===== src/rtl/pipeline_pkg.sv =====
// Shared pipeline definitions: forward-mux encodings, in-flight destination tag,
// and the "tag writes register" predicate used by hazard and forwarding logic.
package pipeline_pkg;

  localparam int unsigned REG_AW_DEFAULT = 3;

  typedef enum logic [1:0] {
    FWD_RF    = 2'd0,
    FWD_EXMEM = 2'd1,
    FWD_MEMWB = 2'd2
  } fwd_sel_e;

  typedef struct packed {
    logic                      valid;
    logic [REG_AW_DEFAULT-1:0] rd;
    logic                      we;
    logic                      mem_read;
  } tag_t;

  // r0 is hardwired zero, so it is never a real producer.
  function automatic logic tag_writes(tag_t tag, logic [REG_AW_DEFAULT-1:0] r);
    return tag.valid && tag.we && (tag.rd == r) && (r != '0);
  endfunction

endpackage


===== src/rtl/fwd_sel_logic.sv =====
// Operand forward select for one EX source, evaluated while the consumer is in ID.
module fwd_sel_logic
  import pipeline_pkg::*;
#(
  parameter int unsigned REG_AW = REG_AW_DEFAULT
) (
  input  logic [REG_AW-1:0] rs,
  input  logic              used,
  input  tag_t              ex_tag,
  input  tag_t              mem_tag,
  output logic [1:0]        sel
);

  // The ex producer is newer than the mem producer, so it is checked first.
  always_comb begin
    sel = FWD_RF;
    if (used) begin
      if (tag_writes(ex_tag, rs))
        sel = FWD_EXMEM;
      else if (tag_writes(mem_tag, rs))
        sel = FWD_MEMWB;
    end
  end

endmodule


===== src/rtl/hazard_forward_ctrl.sv =====
// Hazard and forwarding controller: EX/MEM/WB tag pipe, load-use stall,
// branch flush, registered EX forward selects and saturating event counters.
module hazard_forward_ctrl
  import pipeline_pkg::*;
#(
  parameter int unsigned REG_AW = REG_AW_DEFAULT,
  parameter int unsigned CNT_W  = 16
) (
  input  logic              clk,
  input  logic              rst,
  input  logic              id_valid,
  input  logic [REG_AW-1:0] id_rs1,
  input  logic [REG_AW-1:0] id_rs2,
  input  logic              id_rs1_used,
  input  logic              id_rs2_used,
  input  logic [REG_AW-1:0] id_rd,
  input  logic              id_we,
  input  logic              id_mem_read,
  input  logic              ex_branch_taken,
  output logic [1:0]        fwd_a_sel,
  output logic [1:0]        fwd_b_sel,
  output logic              pc_stall,
  output logic              ifid_stall,
  output logic              idex_bubble,
  output logic              ifid_flush,
  output logic [CNT_W-1:0]  stall_cnt,
  output logic [CNT_W-1:0]  flush_cnt
);

  // Index 0 = ex, 1 = mem, 2 = wb. The wb tag is kept for completeness only:
  // the regfile writes before it reads, so wb never forwards.
  tag_t       stage_q [3];
  logic       hz;
  logic       fl;
  logic       advance;
  logic [1:0] sel_a;
  logic [1:0] sel_b;

  fwd_sel_logic #(.REG_AW(REG_AW)) u_fwd_a (
    .rs      (id_rs1),
    .used    (id_rs1_used),
    .ex_tag  (stage_q[0]),
    .mem_tag (stage_q[1]),
    .sel     (sel_a)
  );

  fwd_sel_logic #(.REG_AW(REG_AW)) u_fwd_b (
    .rs      (id_rs2),
    .used    (id_rs2_used),
    .ex_tag  (stage_q[0]),
    .mem_tag (stage_q[1]),
    .sel     (sel_b)
  );

  always_comb begin
    hz = id_valid && stage_q[0].valid && stage_q[0].mem_read &&
         ((id_rs1_used && tag_writes(stage_q[0], id_rs1)) ||
          (id_rs2_used && tag_writes(stage_q[0], id_rs2)));
    fl          = ex_branch_taken && stage_q[0].valid;
    ifid_flush  = fl;
    idex_bubble = fl || hz;
    pc_stall    = hz && !fl;
    ifid_stall  = hz && !fl;
    advance     = id_valid && !idex_bubble;
  end

  always_ff @(posedge clk or negedge rst) begin
    if (!rst) begin
      for (int unsigned i = 0; i < 3; i++) stage_q[i] <= '0;
      fwd_a_sel <= FWD_RF;
      fwd_b_sel <= FWD_RF;
      stall_cnt <= '0;
      flush_cnt <= '0;
    end else begin
      stage_q[2] <= stage_q[1];
      stage_q[1] <= stage_q[0];
      if (advance) begin
        stage_q[0] <= '{valid: 1'b1, rd: id_rd, we: id_we, mem_read: id_mem_read};
        fwd_a_sel  <= sel_a;
        fwd_b_sel  <= sel_b;
      end else begin
        stage_q[0] <= '0;
        fwd_a_sel  <= FWD_RF;
        fwd_b_sel  <= FWD_RF;
      end
      if (pc_stall && (stall_cnt != '1)) stall_cnt <= stall_cnt + 1'b1;
      if (fl && (flush_cnt != '1))       flush_cnt <= flush_cnt + 1'b1;
    end
  end

endmodule


===== config.mk =====
export PLATFORM = asap7
export DESIGN_NAME = hazard_forward_ctrl
export DESIGN_NICKNAME = d
export VERILOG_FILES = /design/src/rtl/pipeline_pkg.sv /design/src/rtl/fwd_sel_logic.sv /design/src/rtl/hazard_forward_ctrl.sv
export SDC_FILE = /design/constraint.sdc
export NUM_CORES = 1
export LEC_CHECK = 0
export BUFFER_PORTS_ARGS = -buffer_cell BUFx2_ASAP7_75t_R
export CORE_MARGIN = 1.2
export CORE_UTILIZATION = 51
export CORNER = BC
export DETAILED_ROUTE_END_ITERATION = 12
export HOLD_SLACK_MARGIN = 12.0
export PLACE_DENSITY_LB_ADDON = 0.05
export SYNTH_ARGS = -nofsm -noshare
export SYNTH_HDL_FRONTEND = slang
export SYNTH_HIERARCHICAL = 1
export SYNTH_MINIMUM_KEEP_SIZE = 0
export SYNTH_SLANG_ARGS = --single-unit

===== constraint.sdc =====
# times in ps, capacitances in fF
create_clock -name clk -period 225 [get_ports clk]
set_clock_uncertainty 5 [all_clocks]
set_input_delay 22.5 -clock clk [delete_from_list [all_inputs] [get_ports clk]]
set_output_delay 22.5 -clock clk [all_outputs]
set_load 0.5 [all_outputs]

==> reports/metrics.cfg, run 1 <==
[clocking]
clock_sinks = 47
path_clk_slew_ps = 29
clockBufferDepth = 2
htreeDepth = 2
clk_latency_ps = 41
cts_inserted_buffers = 5
cts_root_buffer = BUFx2
cts_tree = done

[timing]
max_freq_ghz = 4.19
hold_viol = 0
slew_headroom_pct = 52.8
finalSetupViolCount = 7
rsz0062_at_grt = yes
worst_pin_slew_ps = 151
min_period_ps = 239
setup_slack_ps = -13.6
whs_ps = 11.3
drv_slew = 0
fin_tns_setup_ps = -50.6
timing.final.crit_share_pct = 106

[finish]
n_fill_cell = 423
diodes = 0
syn_to_final_growth_pct = 35.1
drive_gt1_share_pct = 46.3
fin_nets = 432

[die]
core_um2 = 71.0
initial_core_util_pct = 52.4
die_w_um = 10.9
dieArea_um2 = 120
num_rows = 31
die_y_um = 10.9
ioPinCount = 57

[place]
dpl.hpwl_um = 531
io_buffer_count = 56
dp_slack_ps = 1.30
routabilityCongestion = 0.508

[synth]
ys_warn_count = 34
synth_area_per_cell_um2 = 0.145
synth_area_um2 = 37.2
postSynthCellCount = 256

[pwr]
seqPwrFrac_pct = 47.7
p_int_mw = 0.425
clock_power_share_pct = 21.4
p_per_area_mw_per_mm2 = 12400
p_leak_nw = 30.5
p_switching_mw = 0.199
combPwrFrac_pct = 30.9
peakVddDrop_v = 0.00364
sw_frac_of_total_pct = 31.9

[run_status]
violations = negative setup slack
outcome = finished with violations

[worst_setup_path]
worstSetupPathType = register to output port
crit_arrival_ps = 211
cp_max_fo = 4
cp.required_ps = 198
cp-end-kind = output port
cp-start-kind = register

[global_route]
grt_start_max_net_pins = 48
grt_pass1_wl_mm = 1.12
grt.overflow.total = 0
track_usage_pct = 7.05
grt_pass1_vias = 2617

[hold_path]
hold_path_class = input port to asynchronous set/reset pin

[detailed_routing]
wl_per_cell_um = 1.39
vias = 2634
drtAntennaViolNets = 0
finalWirelength_um = 664
drt-pass1-iter-count = 3
post_drt_via_cell_ratio = 5.52
drc = 0
drt_iter0_drc = 33

[run]
maxCapViolations = 0

-- path summary, 6_finish.rpt --
path | endpoint | cells past startpoint | slack, ps | from
max reg2reg | stall_cnt[11] | 6 | -4 | stage_q[16]
min | stall_cnt[2] | 2 | 11 | rst
min reg2reg | stage_q[7] | 1 | 34 | stage_q[13]
min in group clk | fwd_a_sel[1] | 4 | 15 | id_rs1[0]
max in group asynchronous | stage_q[8] | 2 | 169 | rst
max | pc_stall | 7 | -14 | stage_q[16]
-- flip-flops by register name, indices dropped and copies added (netlist names) --
name,cells
stall_cnt,16
fwd_b_sel,2
stage_q,11
flush_cnt,16
fwd_a_sel,2
-- power by group through the flow --
stage	sequential, mW	clock [mW]	combinational (mW)
2_1_floorplan	0.312	0	0.105
6_report	0.298	0.134	0.193
4_1_cts	0.298	0.138	0.193
3_3_place_gp	0.306	0	0.183
3_5_place_dp	0.306	0	0.184
5_1_grt	0.301	0.146	0.203
-- timing repair --
action                                 in CTS  in global routing
hold buffers                               21                  0
setup buffers                               1                  1
setup endpoints to repair                   6                 11
gates resized for setup                     7                  1
endpoints found under the hold margin      55                  0
pin swaps                                   5                  3
-- layout by cell type (no fill, tap or decap), drive strengths merged, types with 6 or more instances in the layout --
master / instances
BUF: 115
OA211: 6
OA21: 6
XNOR2: 29
NOR2: 11
AND4: 7
AND2: 17
AO21: 8
INV: 63
OR3: 9
TIEHI: 47
AND3: 8
DFFASRHQN: 47
OR2: 8
OR4: 11
-- per-stage QoR --
step | power [mW] | instances | area, um2 | util [%]
after floorplan | 0.418 | 302 | 39.3 | -
after global placement | 0.489 | 447 | 47.6 | 67.0
after detailed placement | 0.490 | 447 | 47.6 | 67.0
after CTS | 0.629 | 476 | 49.9 | 70.4
after global routing | 0.649 | 477 | 50.2 | 70.7
final | 0.624 | 477 | 50.2 | 70.7
-- cell type report --
cell class / instances / area [um2] / area share, %
sequential: 47 / 17.8 / 35.5
inverter: 62 / 2.74 / 5.46
clock buffer: 6 / 0.437 / 0.872
clock inverter: 1 / 0.0729 / 0.145
tap: 62 / 1.81 / 3.60
timing repair buffer: 109 / 8.46 / 16.9
multi-input combinational: 143 / 16.8 / 33.5
tie: 47 / 2.06 / 4.10
-- per-layer routing --
layer,up-vias,global-route usage [%],wire (um),part of all wire (%)
M7,-,0,0,0
M6,0,0,0,0
M5,0,3.43,35,5.3
M4,39,1.92,40,6.0
M3,113,14.7,339,51
M2,1421,14.4,248,37
M1,1061,-,-,-
-- worst max-delay path, stage by stage (launching register included) --
cell	delay, ps
DFFASRHQNx1	55
XOR2x2	29
AND5x2	23
OA211x2	21
BUFx3	14
NOR2x2	8
INVx2	8
BUFx3	12
(Power assumes the default switching activity.)
==> inputs of run 2 (changes only) <==
==> constraint.sdc (replaced) <==
# times in ps, capacitances in fF
create_clock -name clk -period 225 [get_ports clk]
set_clock_uncertainty 5 [all_clocks]
set_input_delay 45 -clock clk [delete_from_list [all_inputs] [get_ports clk]]
set_output_delay 45 -clock clk [all_outputs]
set_load 0.5 [all_outputs]
==> run 2 against run 1 <==
The flow still finishes with violations (negative setup slack). Combinational power about the same. Cell count decreased by 2.1%. Highest routed layer unchanged. Core utilization decreased by 0.95 points. Hold slack improved by 9.5 ps. Clock power increased by 31%. Sequential power about the same. Register-to-register slack got worse by 5 ps.
==> reports/metrics.cfg, run 2 (synthesized netlist as in run 1, its figures left out) <==
[finish]
syn_to_final_growth_pct = 33.3
diodes = 0
final_cell_mix = BUFx2 (63), INVx1 (60), DFFASRHQNx1 (47), TIEHIx1 (47), BUFx3 (41)
design_area_um2 = 49.5
fin_nets = 422
reg_top3 = flush_cnt x16, stall_cnt x16, stage_q x11
drive_gt1_share_pct = 44.4
final_common_cell = BUFx2

[clocking]
clk_latency_ps = 41
cts_root_buffer = BUFx2
htreeDepth = 2
clock_sinks = 47
cts_inserted_buffers = 5
cts_tree = done
clockBufferDepth = 2
path_clk_slew_ps = 29

[timing]
max_freq_ghz = 3.78
timing.final.crit_share_pct = 118
slew_headroom_pct = 51.8
worst_pin_slew_ps = 154
fin_tns_setup_ps = -158
setup_slack_ps = -39.7
min_period_ps = 265
finalSetupViolCount = 13
whs_ps = 20.8
drv_slew = 0
hold_viol = 0
rsz0062_at_grt = yes

[die]
num_rows = 31
ioPinCount = 57
die_w_um = 10.9
core_um2 = 71.0
initial_core_util_pct = 52.4
dieArea_um2 = 120
die_y_um = 10.9

[global_route]
grt_pass1_wl_mm = 1.16
track_usage_pct = 7.21
grt.overflow.total = 0
grt_pass1_vias = 2677
grt_start_max_net_pins = 48

[worst_setup_path]
cp_top_family = flip-flops
cp.required_ps = 175
critPathMaxStageDelay_ps = 55
crit_chain = XOR2x2 -> AND5x1 -> OA21x2 -> AOI21x1 -> NOR2x1 -> AO21x1 -> BUFx3
cp-start-kind = register
cp.depth = 7
critical_path_buf_inv_count = 1
reg2reg_depth = 6
slowest_stage = DFFASRHQNx1
cp-end-kind = output port
crit_arrival_ps = 215
worstSetupPathType = register to output port
cp_max_fo = 4
rrSetupSlack_ps = -9

[detailed_routing]
finalWirelength_um = 683
drc = 0
m4_length_um = 44
wl_per_cell_um = 1.46
drtAntennaViolNets = 0
vias = 2645
dr_wl_m3_um = 363
highest_layer = M5
post_drt_via_cell_ratio = 5.66
drt-pass1-iter-count = 4
wl_m2_um = 247
drt_iter0_drc = 48

[place]
dpl-instance-area_um2 = 48.1
io_buffer_count = 56
routabilityCongestion = 0.519
dpl.hpwl_um = 564

[pwr]
p_leak_nw = 30.4
p_per_area_mw_per_mm2 = 13400
peakVddDrop_v = 0.00363
p_total_mw = 0.664

[hold_path]
hold_path_class = input port to register
whs_path_depth = 3

[run_status]
violations = negative setup slack
outcome = finished with violations

[run]
maxCapViolations = 0

-- run 2: worst min-delay path: stages --
cell    delay (ps)
BUFx2           10
BUFx2           12
AND2x2          13
-- run 2: worst paths after layout --
path	startpoint	end
worst max register to register	stage_q[14]	stall_cnt[8]
worst min-delay path	id_we	stage_q[13]
max in group asynchronous	rst	stage_q[9]
worst min register to register	stage_q[13]	stage_q[7]
worst max-delay path	stage_q[14]	idex_bubble
min in group asynchronous	rst	stall_cnt[2]
-- run 2: where the power goes --
group          internal, mW  switching [mW]  total [mW]
logic                 0.105          0.0846       0.190
clock network        0.0804          0.0949       0.175
registers             0.279          0.0195       0.299
-- run 2: metrics by stage --
step                instances  setup slack (ps)  utilization, %
detailed placement        453             -5.80            67.8
global route              467             -45.8            69.8
finish                    467             -39.7            69.8
CTS                       466             -40.6            69.6
global placement          453             -4.41            67.8
floorplan                 302             0.812               -
-- run 2: cell type report --
cell class / instances / area, um2
Tie cell: 47 / 2.06
Sequential cell: 47 / 17.8
Clock buffer: 7 / 0.773
Inverter: 62 / 2.74
Fill cell: 426 / 21.4
Multi-Input combinational cell: 143 / 16.5
Tap cell: 62 / 1.81
Timing Repair Buffer: 99 / 7.81
-- run 2: metal layers --
layer  track usage, %  up-vias
M3               16.3      112
M7                  0        -
M2               14.3     1448
M6                  0        0
M1                  -     1045
M4               2.08       40
M5               2.12        0
-- run 2: timing repair --
action	in CTS	in global routing
gates resized for setup	4	1
hold buffers	5	0
pin swaps	7	0
setup buffers	1	1
setup endpoints to repair	7	18
hold endpoints to repair	5	0
==> inputs of run 3 (changes only) <==
- PLACE_DENSITY: not set -> 0.87
- PLACE_DENSITY_LB_ADDON: 0.05 -> not set
==> run 3 against run 2 <==
The run still ends with negative setup slack unresolved. Register-to-register slack gained 5 ps. Cell count grew 0.21%. Critical endpoint is now ifid_stall. Flip-flop and latch count is the same. Critical path depth shrank 1.
==> reports/metrics.cfg, run 3 (synthesized netlist as in run 1, its figures left out) <==
[finish]
drive_gt1_share_pct = 45.1
n_fill_cell = 364
diodes = 0
syn_to_final_growth_pct = 33.4
register_area_um2 = 17.8
final_cell_count_no_fill = 468
final_cell_mix = BUFx2 (64), INVx1 (60), DFFASRHQNx1 (47), TIEHIx1 (47), BUFx3 (42)
final_common_cell = BUFx2
reg_top3 = flush_cnt x16, stall_cnt x16, stage_q x11
multiInputGateArea_um2 = 16.8
design_area_um2 = 49.6
fin_nets = 424

[timing]
max_freq_ghz = 3.87
timing.final.crit_share_pct = 115
drv_slew = 0
slew_headroom_pct = 49.7
rsz0062_at_grt = yes
worst_pin_slew_ps = 161
hold_viol = 0
min_period_ps = 258
setup_slack_ps = -33.3
finalSetupViolCount = 6

[worst_setup_path]
worstSetupPathType = register to output port
cp.required_ps = 175
crit_arrival_ps = 208
slowest_stage = DFFASRHQNx1
crit_chain = XOR2x2 -> AND5x2 -> AND3x2 -> NOR2x2 -> INVx2 -> BUFx3
cp-start-kind = register
cp_max_fo = 3
critPathMaxStageDelay_ps = 54
cp-end-kind = output port

[detailed_routing]
drt_iter0_drc = 34
m4_length_um = 69
post_drt_via_cell_ratio = 5.64
highest_layer = M5
wl_m2_um = 229
drt-pass1-iter-count = 3
drtAntennaViolNets = 0
wl_per_cell_um = 1.45
drc = 0
finalWirelength_um = 678
vias = 2639
dr_wl_m3_um = 352

[pwr]
seqPwrFrac_pct = 48.4
p_switching_mw = 0.196
peakVddDrop_v = 0.00395
p_per_area_mw_per_mm2 = 12400
sw_frac_of_total_pct = 31.8
combPwrFrac_pct = 31.1
p_int_mw = 0.421
clock_power_share_pct = 20.5
p_leak_nw = 30.4
p_total_mw = 0.617

[global_route]
track_usage_pct = 7.13
grt_pass1_vias = 2571
grt_start_max_net_pins = 48
grt.overflow.total = 0
grt_pass1_wl_mm = 1.13

[hold_path]
hold_path_class = input port to register

[clocking]
cts_root_buffer = BUFx2
clockBufferDepth = 2
clock_sinks = 47
path_clk_slew_ps = 27
clk_latency_ps = 39
cts_inserted_buffers = 5
htreeDepth = 2
cts_tree = done

[die]
initial_core_util_pct = 52.4
num_rows = 31
die_y_um = 10.9
dieArea_um2 = 120
ioPinCount = 57
core_um2 = 71.0
die_w_um = 10.9

[place]
io_buffer_count = 56
dp_slack_ps = -11.8
dpl-instance-area_um2 = 48.1
dp.cells = 453
dpl.hpwl_um = 549
routabilityCongestion = 0.552

[run_status]
violations = negative setup slack
outcome = finished with violations

[run]
maxCapViolations = 0

==> run 3: cell count changes in the layout (fill, tap and decap cells not counted), sizes merged <==
cell  change
OA21      +1
==> run 3: per-layer routing <==
layer	vias to the layer above	GRT usage, %
M1	1048	-
M2	1412	14.9
M3	148	15.0
M4	31	2.55
M5	0	2.16
M6	0	0
M7	-	0
==> run 3: final cells by class <==
class,count,area share [%]
repair buffers,100,15.9
clock buffers,6,0.883
inverters,62,5.53
tie cells,47,4.15
well taps,62,3.65
flip-flops and latches,47,36.0
multi-input cells,144,33.9
==> run 3: worst max-delay path: cells and delay by family, from the launching register on <==
kind / cells / cell delay (ps)
and+or+nand+nor: 3 / 64
DFF: 1 / 54
xor gates and xnor gates: 1 / 29
buffers and inverters: 2 / 21
==> run 3: repair_timing <==
item,CTS,global route
setup endpoints to repair,14,11
setup buffers,0,3
hold endpoints to repair,5,0
gates cloned,1,0
hold buffers,5,0
gates resized for setup,7,0
pin swaps,9,4
==> run 3: final timing paths <==
check                           slack (ps)  depth (start not counted)         from       endpoint
worst min register to register          33                          1  stage_q[13]     stage_q[7]
min in group asynchronous               22                          1          rst    stage_q[13]
worst min-delay path                    21                          3     id_rd[1]    stage_q[15]
worst max register to register          -4                          6  stage_q[15]   stall_cnt[8]
max in group asynchronous              156                          1          rst  stall_cnt[15]
worst max-delay path                   -33                          6  stage_q[15]     ifid_stall
==> run 3: metrics by stage <==
step                      TNS, ps  hold WS (ps)  util (%)
final                        -108          21.2      69.8
after CTS                    -112          21.2      69.5
after global routing         -150          19.2      69.8
after floorplan                 0          23.1         -
after detailed placement    -51.6          33.4      67.8
after global placement      -23.8          32.6      67.8
==> run 3: power groups by stage <==
stage | registers, mW | clock network, mW | logic, mW
final | 0.299 | 0.127 | 0.191
after detailed placement | 0.307 | 0 | 0.188
after CTS | 0.299 | 0.127 | 0.191
after global placement | 0.306 | 0 | 0.185
after floorplan | 0.312 | 0 | 0.105
after global routing | 0.300 | 0.135 | 0.202
